`config.mk`:
```
export PLATFORM = asap7
export DESIGN_NAME = lock_key_scheduler_flat
export DESIGN_NICKNAME = d
export VERILOG_FILES = /design/src/rtl/lock_key_scheduler_if.sv /design/src/rtl/lock_key_scheduler.sv /design/src/flat_wrapper.sv
export SDC_FILE = /design/constraint.sdc
export NUM_CORES = 1
export LEC_CHECK = 0
export ABC_AREA = 1
export BUFFER_PORTS_ARGS = -buffer_cell BUFx2_ASAP7_75t_R
export CAP_MARGIN = 15
export CORE_AREA = 1 1 18.4 18.6
export CORNER = WC
export CTS_CLUSTER_DIAMETER = 15
export DETAILED_ROUTE_END_ITERATION = 8
export DIE_AREA = 0 0 19.4 19.6
export PLACE_DENSITY = 0.66
export SLEW_MARGIN = 20
export SYNTH_ARGS = -nofsm -noshare
export SYNTH_HDL_FRONTEND = slang
export SYNTH_SLANG_ARGS = --single-unit
export TNS_END_PERCENT = 30
```
`constraint.sdc`:
```
# times in ps, capacitances in fF
create_clock -name clk -period 1265 [get_ports clk]
set_clock_uncertainty 5 [all_clocks]
set_input_delay 253 -clock clk [delete_from_list [all_inputs] [get_ports clk]]
set_output_delay 253 -clock clk [all_outputs]
set_load 0.5 [all_outputs]
```
`src/rtl/lock_key_scheduler_if.sv`:
```
// lock_key_scheduler_if: host config/control inputs and locked-FSM key outputs of lock_key_scheduler
interface lock_key_scheduler_if #(
    parameter int KEY_W = 16,
    parameter int PTR_W = 3
);
    logic             i_cfg_we;
    logic [PTR_W-1:0] i_cfg_addr;
    logic [KEY_W-1:0] i_cfg_wdata;
    logic [PTR_W:0]   i_cfg_len;
    logic             i_start;
    logic             i_stop;
    logic             i_pause;
    logic [KEY_W-1:0] o_key_out;
    logic             o_key_valid;
    logic             o_fsm_rst;
    logic             o_busy;
    logic [7:0]       o_wrap_cnt;
    logic             o_err;

    modport master (
        output i_cfg_we, i_cfg_addr, i_cfg_wdata, i_cfg_len, i_start, i_stop, i_pause,
        input  o_key_out, o_key_valid, o_fsm_rst, o_busy, o_wrap_cnt, o_err
    );

    modport slave (
        input  i_cfg_we, i_cfg_addr, i_cfg_wdata, i_cfg_len, i_start, i_stop, i_pause,
        output o_key_out, o_key_valid, o_fsm_rst, o_busy, o_wrap_cnt, o_err
    );
endinterface

```
`src/rtl/lock_key_scheduler.sv`:
```
// lock_key_scheduler: sequences a host-loaded key schedule into a locked FSM, one word per clock.
// Optional LOCK_KEY_LFSR_EN: XOR each key word with a 16-bit Fibonacci LFSR mask (KEY_W must be 16).
module lock_key_scheduler #(
    parameter int KEY_W = 16,
    parameter int DEPTH = 8,
    parameter int PTR_W = 3
) (
    input logic                 clk,
    input logic                 rst,
    lock_key_scheduler_if.slave bus
);
    typedef enum logic [1:0] {S_IDLE, S_ARM, S_RUN, S_PAUSE} state_t;

    localparam logic [PTR_W:0]   LEN_MAX = (PTR_W+1)'(DEPTH);
    localparam logic [PTR_W:0]   ONE_L   = 1;
    localparam logic [PTR_W-1:0] ONE_P   = 1;

    state_t           r_state, w_state_nxt;
    logic [KEY_W-1:0] r_mem [DEPTH];
    logic [PTR_W-1:0] r_ptr, w_ptr_nxt, w_adv_ptr;
    logic [PTR_W:0]   r_len, w_len_nxt;
    logic [KEY_W-1:0] r_key, w_key_nxt, w_seed_key, w_adv_key;
    logic             r_valid, w_valid_nxt;
    logic             r_fsm_rst, w_fsm_rst_nxt;
    logic [7:0]       r_wrap, w_wrap_nxt;
    logic             r_err, w_err_nxt;
    logic             w_len_ok, w_last, w_to_idle;

    assign w_len_ok  = (bus.i_cfg_len != '0) && (bus.i_cfg_len <= LEN_MAX);
    assign w_last    = ({1'b0, r_ptr} == r_len - ONE_L);
    assign w_adv_ptr = w_last ? '0 : r_ptr + ONE_P;

`ifdef LOCK_KEY_LFSR_EN
    localparam logic [15:0] LFSR_SEED = 16'hACE1;
    logic [15:0] r_lfsr, w_lfsr_step, w_lfsr_nxt;
    assign w_lfsr_step = {r_lfsr[0] ^ r_lfsr[2] ^ r_lfsr[3] ^ r_lfsr[5], r_lfsr[15:1]};
    assign w_seed_key  = r_mem[0] ^ LFSR_SEED;
    assign w_adv_key   = r_mem[w_adv_ptr] ^ w_lfsr_step;
    // Mask reseeds on an accepted start and steps only when the pointer advances (RUN staying in RUN).
    always_comb begin
        w_lfsr_nxt = r_lfsr;
        if (r_state == S_IDLE && w_state_nxt == S_ARM)
            w_lfsr_nxt = LFSR_SEED;
        else if (r_state == S_RUN && w_state_nxt == S_RUN)
            w_lfsr_nxt = w_lfsr_step;
    end
    // Mask register.
    always_ff @(posedge clk or posedge rst) begin
        if (rst)
            r_lfsr <= LFSR_SEED;
        else
            r_lfsr <= w_lfsr_nxt;
    end
`else
    assign w_seed_key = r_mem[0];
    assign w_adv_key  = r_mem[w_adv_ptr];
`endif

    // State register.
    always_ff @(posedge clk or posedge rst) begin
        if (rst)
            r_state <= S_IDLE;
        else
            r_state <= w_state_nxt;
    end

    // Next state and next values of every registered output; stop always wins over pause/advance.
    always_comb begin
        w_state_nxt   = r_state;
        w_ptr_nxt     = r_ptr;
        w_len_nxt     = r_len;
        w_key_nxt     = r_key;
        w_valid_nxt   = r_valid;
        w_fsm_rst_nxt = r_fsm_rst;
        w_wrap_nxt    = r_wrap;
        w_err_nxt     = r_err | (bus.i_cfg_we && r_state != S_IDLE);
        w_to_idle     = 1'b0;
        case (r_state)
            S_IDLE: begin
                if (bus.i_start && !bus.i_stop && w_len_ok) begin
                    w_state_nxt = S_ARM;
                    w_ptr_nxt   = '0;
                    w_len_nxt   = bus.i_cfg_len;
                    w_key_nxt   = w_seed_key;
                    w_valid_nxt = 1'b1;
                    w_wrap_nxt  = '0;
                    w_err_nxt   = 1'b0;
                end else if (bus.i_start && !bus.i_stop) begin
                    w_err_nxt = 1'b1;
                end
            end
            S_ARM: begin
                w_to_idle     = bus.i_stop;
                w_state_nxt   = S_RUN;
                w_fsm_rst_nxt = 1'b0;
            end
            S_RUN: begin
                w_to_idle = bus.i_stop;
                if (bus.i_pause) begin
                    w_state_nxt = S_PAUSE;
                end else begin
                    w_ptr_nxt  = w_adv_ptr;
                    w_key_nxt  = w_adv_key;
                    w_wrap_nxt = (w_last && r_wrap != 8'hFF) ? r_wrap + 8'd1 : r_wrap;
                end
            end
            S_PAUSE: begin
                w_to_idle   = bus.i_stop;
                w_state_nxt = bus.i_pause ? S_PAUSE : S_RUN;
            end
            default: w_state_nxt = S_IDLE;
        endcase
        if (w_to_idle) begin
            w_state_nxt   = S_IDLE;
            w_ptr_nxt     = r_ptr;
            w_key_nxt     = '0;
            w_valid_nxt   = 1'b0;
            w_fsm_rst_nxt = 1'b1;
            w_wrap_nxt    = r_wrap;
        end
    end

    // Schedule memory: writable only while idle, cleared by reset.
    always_ff @(posedge clk or posedge rst) begin
        if (rst) begin
            for (int i = 0; i < DEPTH; i++)
                r_mem[i] <= '0;
        end else if (bus.i_cfg_we && r_state == S_IDLE) begin
            r_mem[bus.i_cfg_addr] <= bus.i_cfg_wdata;
        end
    end

    // Registered datapath so key_out only moves on the rising edge.
    always_ff @(posedge clk or posedge rst) begin
        if (rst) begin
            r_ptr     <= '0;
            r_len     <= '0;
            r_key     <= '0;
            r_valid   <= 1'b0;
            r_fsm_rst <= 1'b1;
            r_wrap    <= '0;
            r_err     <= 1'b0;
        end else begin
            r_ptr     <= w_ptr_nxt;
            r_len     <= w_len_nxt;
            r_key     <= w_key_nxt;
            r_valid   <= w_valid_nxt;
            r_fsm_rst <= w_fsm_rst_nxt;
            r_wrap    <= w_wrap_nxt;
            r_err     <= w_err_nxt;
        end
    end

    assign bus.o_key_out   = r_key;
    assign bus.o_key_valid = r_valid;
    assign bus.o_fsm_rst   = r_fsm_rst;
    assign bus.o_busy      = (r_state != S_IDLE);
    assign bus.o_wrap_cnt  = r_wrap;
    assign bus.o_err       = r_err;
endmodule

```
`src/flat_wrapper.sv`:
```
// flat-port wrapper written by rule: the top's interface ports become plain ports
module lock_key_scheduler_flat 
#(
    parameter int KEY_W = 16,
    parameter int DEPTH = 8,
    parameter int PTR_W = 3
)
  (clk, rst, bus_i_cfg_we, bus_i_cfg_addr, bus_i_cfg_wdata, bus_i_cfg_len, bus_i_start, bus_i_stop, bus_i_pause, bus_o_key_out, bus_o_key_valid, bus_o_fsm_rst, bus_o_busy, bus_o_wrap_cnt, bus_o_err);
  lock_key_scheduler_if #(.KEY_W(KEY_W), .PTR_W(PTR_W)) bus_i ();
  input logic clk;
  input logic rst;
  input wire logic [$bits(bus_i.i_cfg_we)-1:0] bus_i_cfg_we;
  input wire logic [$bits(bus_i.i_cfg_addr)-1:0] bus_i_cfg_addr;
  input wire logic [$bits(bus_i.i_cfg_wdata)-1:0] bus_i_cfg_wdata;
  input wire logic [$bits(bus_i.i_cfg_len)-1:0] bus_i_cfg_len;
  input wire logic [$bits(bus_i.i_start)-1:0] bus_i_start;
  input wire logic [$bits(bus_i.i_stop)-1:0] bus_i_stop;
  input wire logic [$bits(bus_i.i_pause)-1:0] bus_i_pause;
  output wire logic [$bits(bus_i.o_key_out)-1:0] bus_o_key_out;
  output wire logic [$bits(bus_i.o_key_valid)-1:0] bus_o_key_valid;
  output wire logic [$bits(bus_i.o_fsm_rst)-1:0] bus_o_fsm_rst;
  output wire logic [$bits(bus_i.o_busy)-1:0] bus_o_busy;
  output wire logic [$bits(bus_i.o_wrap_cnt)-1:0] bus_o_wrap_cnt;
  output wire logic [$bits(bus_i.o_err)-1:0] bus_o_err;
  assign bus_i.i_cfg_we = bus_i_cfg_we;
  assign bus_i.i_cfg_addr = bus_i_cfg_addr;
  assign bus_i.i_cfg_wdata = bus_i_cfg_wdata;
  assign bus_i.i_cfg_len = bus_i_cfg_len;
  assign bus_i.i_start = bus_i_start;
  assign bus_i.i_stop = bus_i_stop;
  assign bus_i.i_pause = bus_i_pause;
  assign bus_o_key_out = bus_i.o_key_out;
  assign bus_o_key_valid = bus_i.o_key_valid;
  assign bus_o_fsm_rst = bus_i.o_fsm_rst;
  assign bus_o_busy = bus_i.o_busy;
  assign bus_o_wrap_cnt = bus_i.o_wrap_cnt;
  assign bus_o_err = bus_i.o_err;
  lock_key_scheduler #(.KEY_W(KEY_W), .DEPTH(DEPTH), .PTR_W(PTR_W)) u_core (.clk(clk), .rst(rst), .bus(bus_i));
endmodule
```
# After elaboration in Yosys (flattened, before gate mapping)
# Index checks and enable logic that the tools add are counted.
[word_totals] reg_bits=164 inputBits=29 word_cells=93
[op_classes] n_addsub=3 n_lt_le_gt_ge=4 eq_ne=11 n_mux=32 bitwise_logic=4 n_reduce_logical=23
[op_table] cell="$bwmux W128" count=1
[op_table] cell="$mux W16" count=6
[op_table] cell="$bmux W16 S3" count=1
[op_table] cell="$demux W16 S3" count=1
[op_table] cell="$pmux W16 S2" count=1
[op_table] cell="$mux W8" count=3
[op_table] cell="$pmux W8 S2" count=1
[op_table] cell="$mux W1" count=10
[op_table] cell="$reduce_bool A2 Y1" count=5
[op_table] cell="$mux W3" count=3
[op_table] cell="$add A8 B1 Y8 const B" count=1
[op_table] cell="$ge A4 B4 Y1 const B" count=2
[op_table] cell="$ne A8 B8 Y1 const B" count=1
[op_table] cell="$not A3 Y4" count=2
[op_table] cell="$pmux W2 S4" count=1
[op_table] cell="$logic_and A1 B1 Y1" count=7
[op_table] cell="$mux W2" count=3
[op_table] cell="$ne A3 B2 Y1 const B" count=2
[op_table] cell="$pmux W3 S2" count=1
[op_table] cell="$reduce_and A2 Y1" count=3
[op_table] cell="$reduce_and A5 Y1" count=1
[op_table] cell="$eq A2 B2 Y1 const B" count=2
[op_table] cell="$eq A3 B4 Y1" count=1
[op_table] cell="$le A4 B4 Y1 const B" count=1
[op_table] cell="other kinds (16)" count=17

# Logic depth before layout (Yosys ltp)
[logic_depth] ltp_word=10 depth_mapped=13 mapped_depth_nobuf=11

# Worst setup path before layout
# No wires, ideal clock.
[synth_path] path_kind="input-to-reg" from="input port bus_i_cfg_len[0]" to="register u_core.r_key[0] (netlist: u_core.bus.o_key_out[0])" setup_ps=12.4 t_arrival_ps=600.5 required_ps=1247.6 setup_slack_ps=647.1 stages=10 path_cell_list="NOR2x1 AND3x1 OA21x2 AND2x4 INVx1 OA211x2 BUFx6f BUFx2 NAND2x1 NAND2x2"
[synth_via] elab_chain_cells=5 word_cells_on_any_way=6
[synth_lines] item="from (decl)" line="flat_wrapper.sv:15" text="input wire logic [$bits(bus_i.i_cfg_len)-1:0] bus_i_cfg_len;"
[synth_lines] item="$le A4 B4 Y1 / $reduce_bool A4 Y1 (equally long branches)" line="lock_key_scheduler.sv:29" text="assign w_len_ok = (bus.i_cfg_len != '0) && (bus.i_cfg_len <= LEN_MAX);"
[synth_lines] item="$logic_and A1 B1 Y1 *" line="lock_key_scheduler.sv:29"
[synth_lines] item="$logic_and A1 B1 Y1 *" line="lock_key_scheduler.sv:80" text="if (bus.i_start && !bus.i_stop && w_len_ok) begin"
[synth_lines] item="$ne A3 B1 Y1 (no line) *"
[synth_lines] item="$reduce_and A3 Y1 (no line) *"
[synth_lines] item="to (signal assigned)" line="lock_key_scheduler.sv:146" text="r_key <= w_key_nxt;"
[synth_lines] item="to (decl)" line="lock_key_scheduler.sv:22" text="logic [KEY_W-1:0] r_key, w_key_nxt, w_seed_key, w_adv_key;"
# Every way passes the cells marked *; elsewhere a longest branch is shown, timed or not.
# A chain may end at the register's enable or synchronous reset.

# Worst setup path after layout
[layout_path] from="register u_core.r_state[0]" to="output port bus_o_busy"
[layout_via] elab_chain_cells=1
[layout_lines] item="from (decl)" line="lock_key_scheduler.sv:18" text="state_t r_state, w_state_nxt;"
[layout_lines] item="from (signal assigned)" line="lock_key_scheduler.sv:64" text="r_state <= w_state_nxt;"
[layout_lines] item="$reduce_bool A2 Y1" line="lock_key_scheduler.sv:157" text="assign bus.o_busy = (r_state != S_IDLE);"
[layout_lines] item="to (decl)" line="flat_wrapper.sv:22" text="output wire logic [$bits(bus_i.o_busy)-1:0] bus_o_busy;"
# No other way between the ends.

==> impl_metrics.json <==
{
  "worstPathRequired_ps": 1007,
  "worst_pin_slew_ps": 246,
  "cts_setup_buffers": 0,
  "place_congestion": 0.552,
  "rsz0062_at_grt": "no",
  "grt_pass1_wl_mm": 4.37,
  "clockBufferDepth": 2,
  "crit_path_end_kind": "output pin",
  "multiInputGateArea_um2": 63.4,
  "setup-violations-final": 0,
  "finalHoldViolCount": 0,
  "vias": 8852,
  "row_count": 64,
  "portBuffers": 56,
  "routed_via_density": 6.94,
  "die_h_um": 19.6,
  "dieArea_um2": 380,
  "die_w_um": 19.4,
  "nets": 1164,
  "initial_core_util_pct": 44.8,
  "vdd_drop_max_mv": 2.18,
  "io_pins": 57,
  "fillers": 1568,
  "design_area_um2": 153,
  "cts.clk_slew.worst_paths_ps": 26,
  "cts-resized-gates": 0,
  "synthTopCellsByArea": "DFFASRHQNx1 46%, NOR2x1 15%, AO21x1 10%",
  "synth_top_area_share_pct": 46.4,
  "crit_fanout": 20,
  "drt_iter0_markers": 201,
  "ys_ff_latch": 164,
  "drc": 0,
  "fin_hold_ws_ps": 79.7,
  "clock_sinks": 164,
  "dp_hpwl_mm": 1.77,
  "finalCritPeriodShare_pct": 54.9,
  "ctsHoldBuffers": 0,
  "p_per_area_mw_per_mm2": 4850,
  "avgSynthCellArea_um2": 0.146,
  "synth_area_leader_cell": "DFFASRHQNx1",
  "status": "finished clean",
  "ys_types": 31,
  "cp.arrival_ps": 436,
  "first_pass_iters": 3,
  "ys_seq_area_share_pct": 46.4,
  "relSlewSlack_pct": 23.0,
  "pre_cts_slack_ps": 552,
  "overflow": 0,
  "numCtsBuffers": 17,
  "antenna_cells": 0,
  "hold_path.class": "reg -> reg",
  "syn_inst": 921,
  "route.antenna.remaining_nets": 0,
  "track_usage_pct": 9.06,
  "coreArea_um2": 300,
  "clock-root-buffer": "BUFx4",
  "setup-tns-final_ps": 0,
  "grt_pass1_vias": 7855,
  "h-tree-depth": 4,
  "ys_warn_count": 1,
  "layout_setup_ws_ps": 571,
  "area_delta_synth_final_pct": 13.9,
  "drv_cap": 0,
  "leakagePower_nw": 1360,
  "path_class": "reg -> out",
  "cp-start-kind": "flop",
  "cts_tree": "done",
  "final_max_slew_viol_count": 0,
  "placed_cell_area_um2": 145,
  "wl_per_cell_um": 2.19,
  "clock_latency_ps": 127,
  "drive_gt1_share_pct": 15.2,
  "drt-total-wl_mm": 2.79,
  "fmax_ghz": 1.44,
  "fin_crit_ps": 694,
  "netlist_area_um2": 134,
  "grt_start_max_net_pins": 80,
  "seq_area_um2": 62.2
}
layer usage:
layer	GRT usage, %	vias up	wire length (um)	share of wire, %
M2	21.9	5026	1100	39
M1	-	3268	-	-
M5	1.86	0	47	1.7
M4	1.82	49	228	8.2
M7	0	-	0	0
M3	18.6	509	1420	51
M6	0	0	0	0
placed cells by master (no fill, tap or decap), types with 2 or more instances in the layout:
master / instances
INVx6: 2
AND3x1: 16
NAND2x1: 51
BUFx2: 71
BUFx16f: 3
NOR2x1: 228
NAND2x2: 24
BUFx5: 2
BUFx10: 19
AOI21x1: 40
AO21x1: 157
OAI21x1: 102
INVx3: 3
OA21x2: 6
BUFx6f: 7
AOI22x1: 2
OAI22x1: 2
OR3x1: 2
AND2x2: 7
INVx1: 42
BUFx4f: 2
OA211x2: 3
XOR2x2: 3
TIEHIx1: 164
INVx2: 6
INVx5: 2
CKINVDCx5p33: 2
DFFASRHQNx1: 164
INVx4: 6
path summary, 6_finish.rpt:
| check | startpoint | to | slack (ps) | cells past startpoint |
|---|---|---|---|---|
| min in group asynchronous | rst | u_core.r_mem[29] | 137 | 2 |
| max in group asynchronous | rst | u_core.r_mem[103] | 928 | 3 |
| worst max-delay path | u_core.r_state[0] | bus_o_busy | 571 | 4 |
| worst min register to register | u_core.bus.o_wrap_cnt[7] | u_core.bus.o_wrap_cnt[7] | 80 | 1 |
| worst min-delay path | u_core.bus.o_wrap_cnt[7] | u_core.bus.o_wrap_cnt[7] | 80 | 1 |
| worst max register to register | u_core.r_state[0] | u_core.w_seed_key[0] | 591 | 7 |
worst max-delay path, cell delays in order, from the launching register on:
cell and delay, ps:
DFFASRHQNx1 82, BUFx2 87, AND2x2 77, INVx1 30
BUFx2 35
Yosys cell counts:
library cell	n
AND2x4	1
AO21x1	157
TIEHIx1	1
NAND3x2	1
AOI21x1	40
XOR2x2	3
BUFx5	1
NAND2x1	51
INVx3	2
BUFx6f	6
INVx2	6
OAI22x1	2
AND2x2	7
NAND2x2	24
BUFx4f	1
DFFASRHQNx1	164
XOR2x1	1
INVx1	43
NOR2x2	1
NOR2x1	228
BUFx2	22
NAND3x1	1
BUFx12f	6
BUFx3	20
OR4x1	1
AOI22x1	2
OA21x2	6
AND3x1	16
OR3x1	2
OAI21x1	102
OA211x2	3
through the flow:
| stage | total power, mW | utilization (%) | std cells |
|---|---|---|---|
| final | 0.740 | 51.0 | 1275 |
| after detailed placement | 0.631 | 48.4 | 1234 |
| after global placement | 0.627 | 48.2 | 1230 |
| after CTS | 0.733 | 50.2 | 1265 |
| after floorplan | 0.599 | - | 1084 |
| after global routing | 0.770 | 51.0 | 1275 |
power breakdown:
group	total, mW	internal, mW	switching [mW]
clock	0.102	0.0526	0.0489
sequential	0.254	0.201	0.0527
combinational	0.385	0.163	0.221
total	0.740	0.416	0.323
cells by family (layout without fill, tap and decap cells):
| group | Yosys count | after routing | share of synthesized area, % |
|---|---|---|---|
| compound gates | 312 | 312 | 23.8 |
| buf+inv | 107 | 170 | 6.28 |
| xor+xnor | 4 | 4 | 0.489 |
| flops | 164 | 164 | 46.4 |
| simple gates | 333 | 333 | 23.1 |
| other cells | 1 | 164 | 0.0326 |
layout make-up:
cell class | count | area share, %
Multi-Input combinational cell | 649 | 41.5
Sequential cell | 164 | 40.7
Timing Repair Buffer | 88 | 5.55
Tie cell | 164 | 4.70
Clock buffer | 19 | 2.45
Tap cell | 128 | 2.44
Inverter | 51 | 1.58
Clock inverter | 12 | 1.04
registers in the layout, summed over array words and instances, names as in the netlist, 2 cells and up:
register,flops
u_core.r_mem,112
u_core.w_seed_key,16
u_core.bus.o_key_out,16
u_core.r_ptr,3
u_core.r_len,4
u_core.bus.o_wrap_cnt,8
u_core.r_state,2
Power figures use the tool's default switching activity.
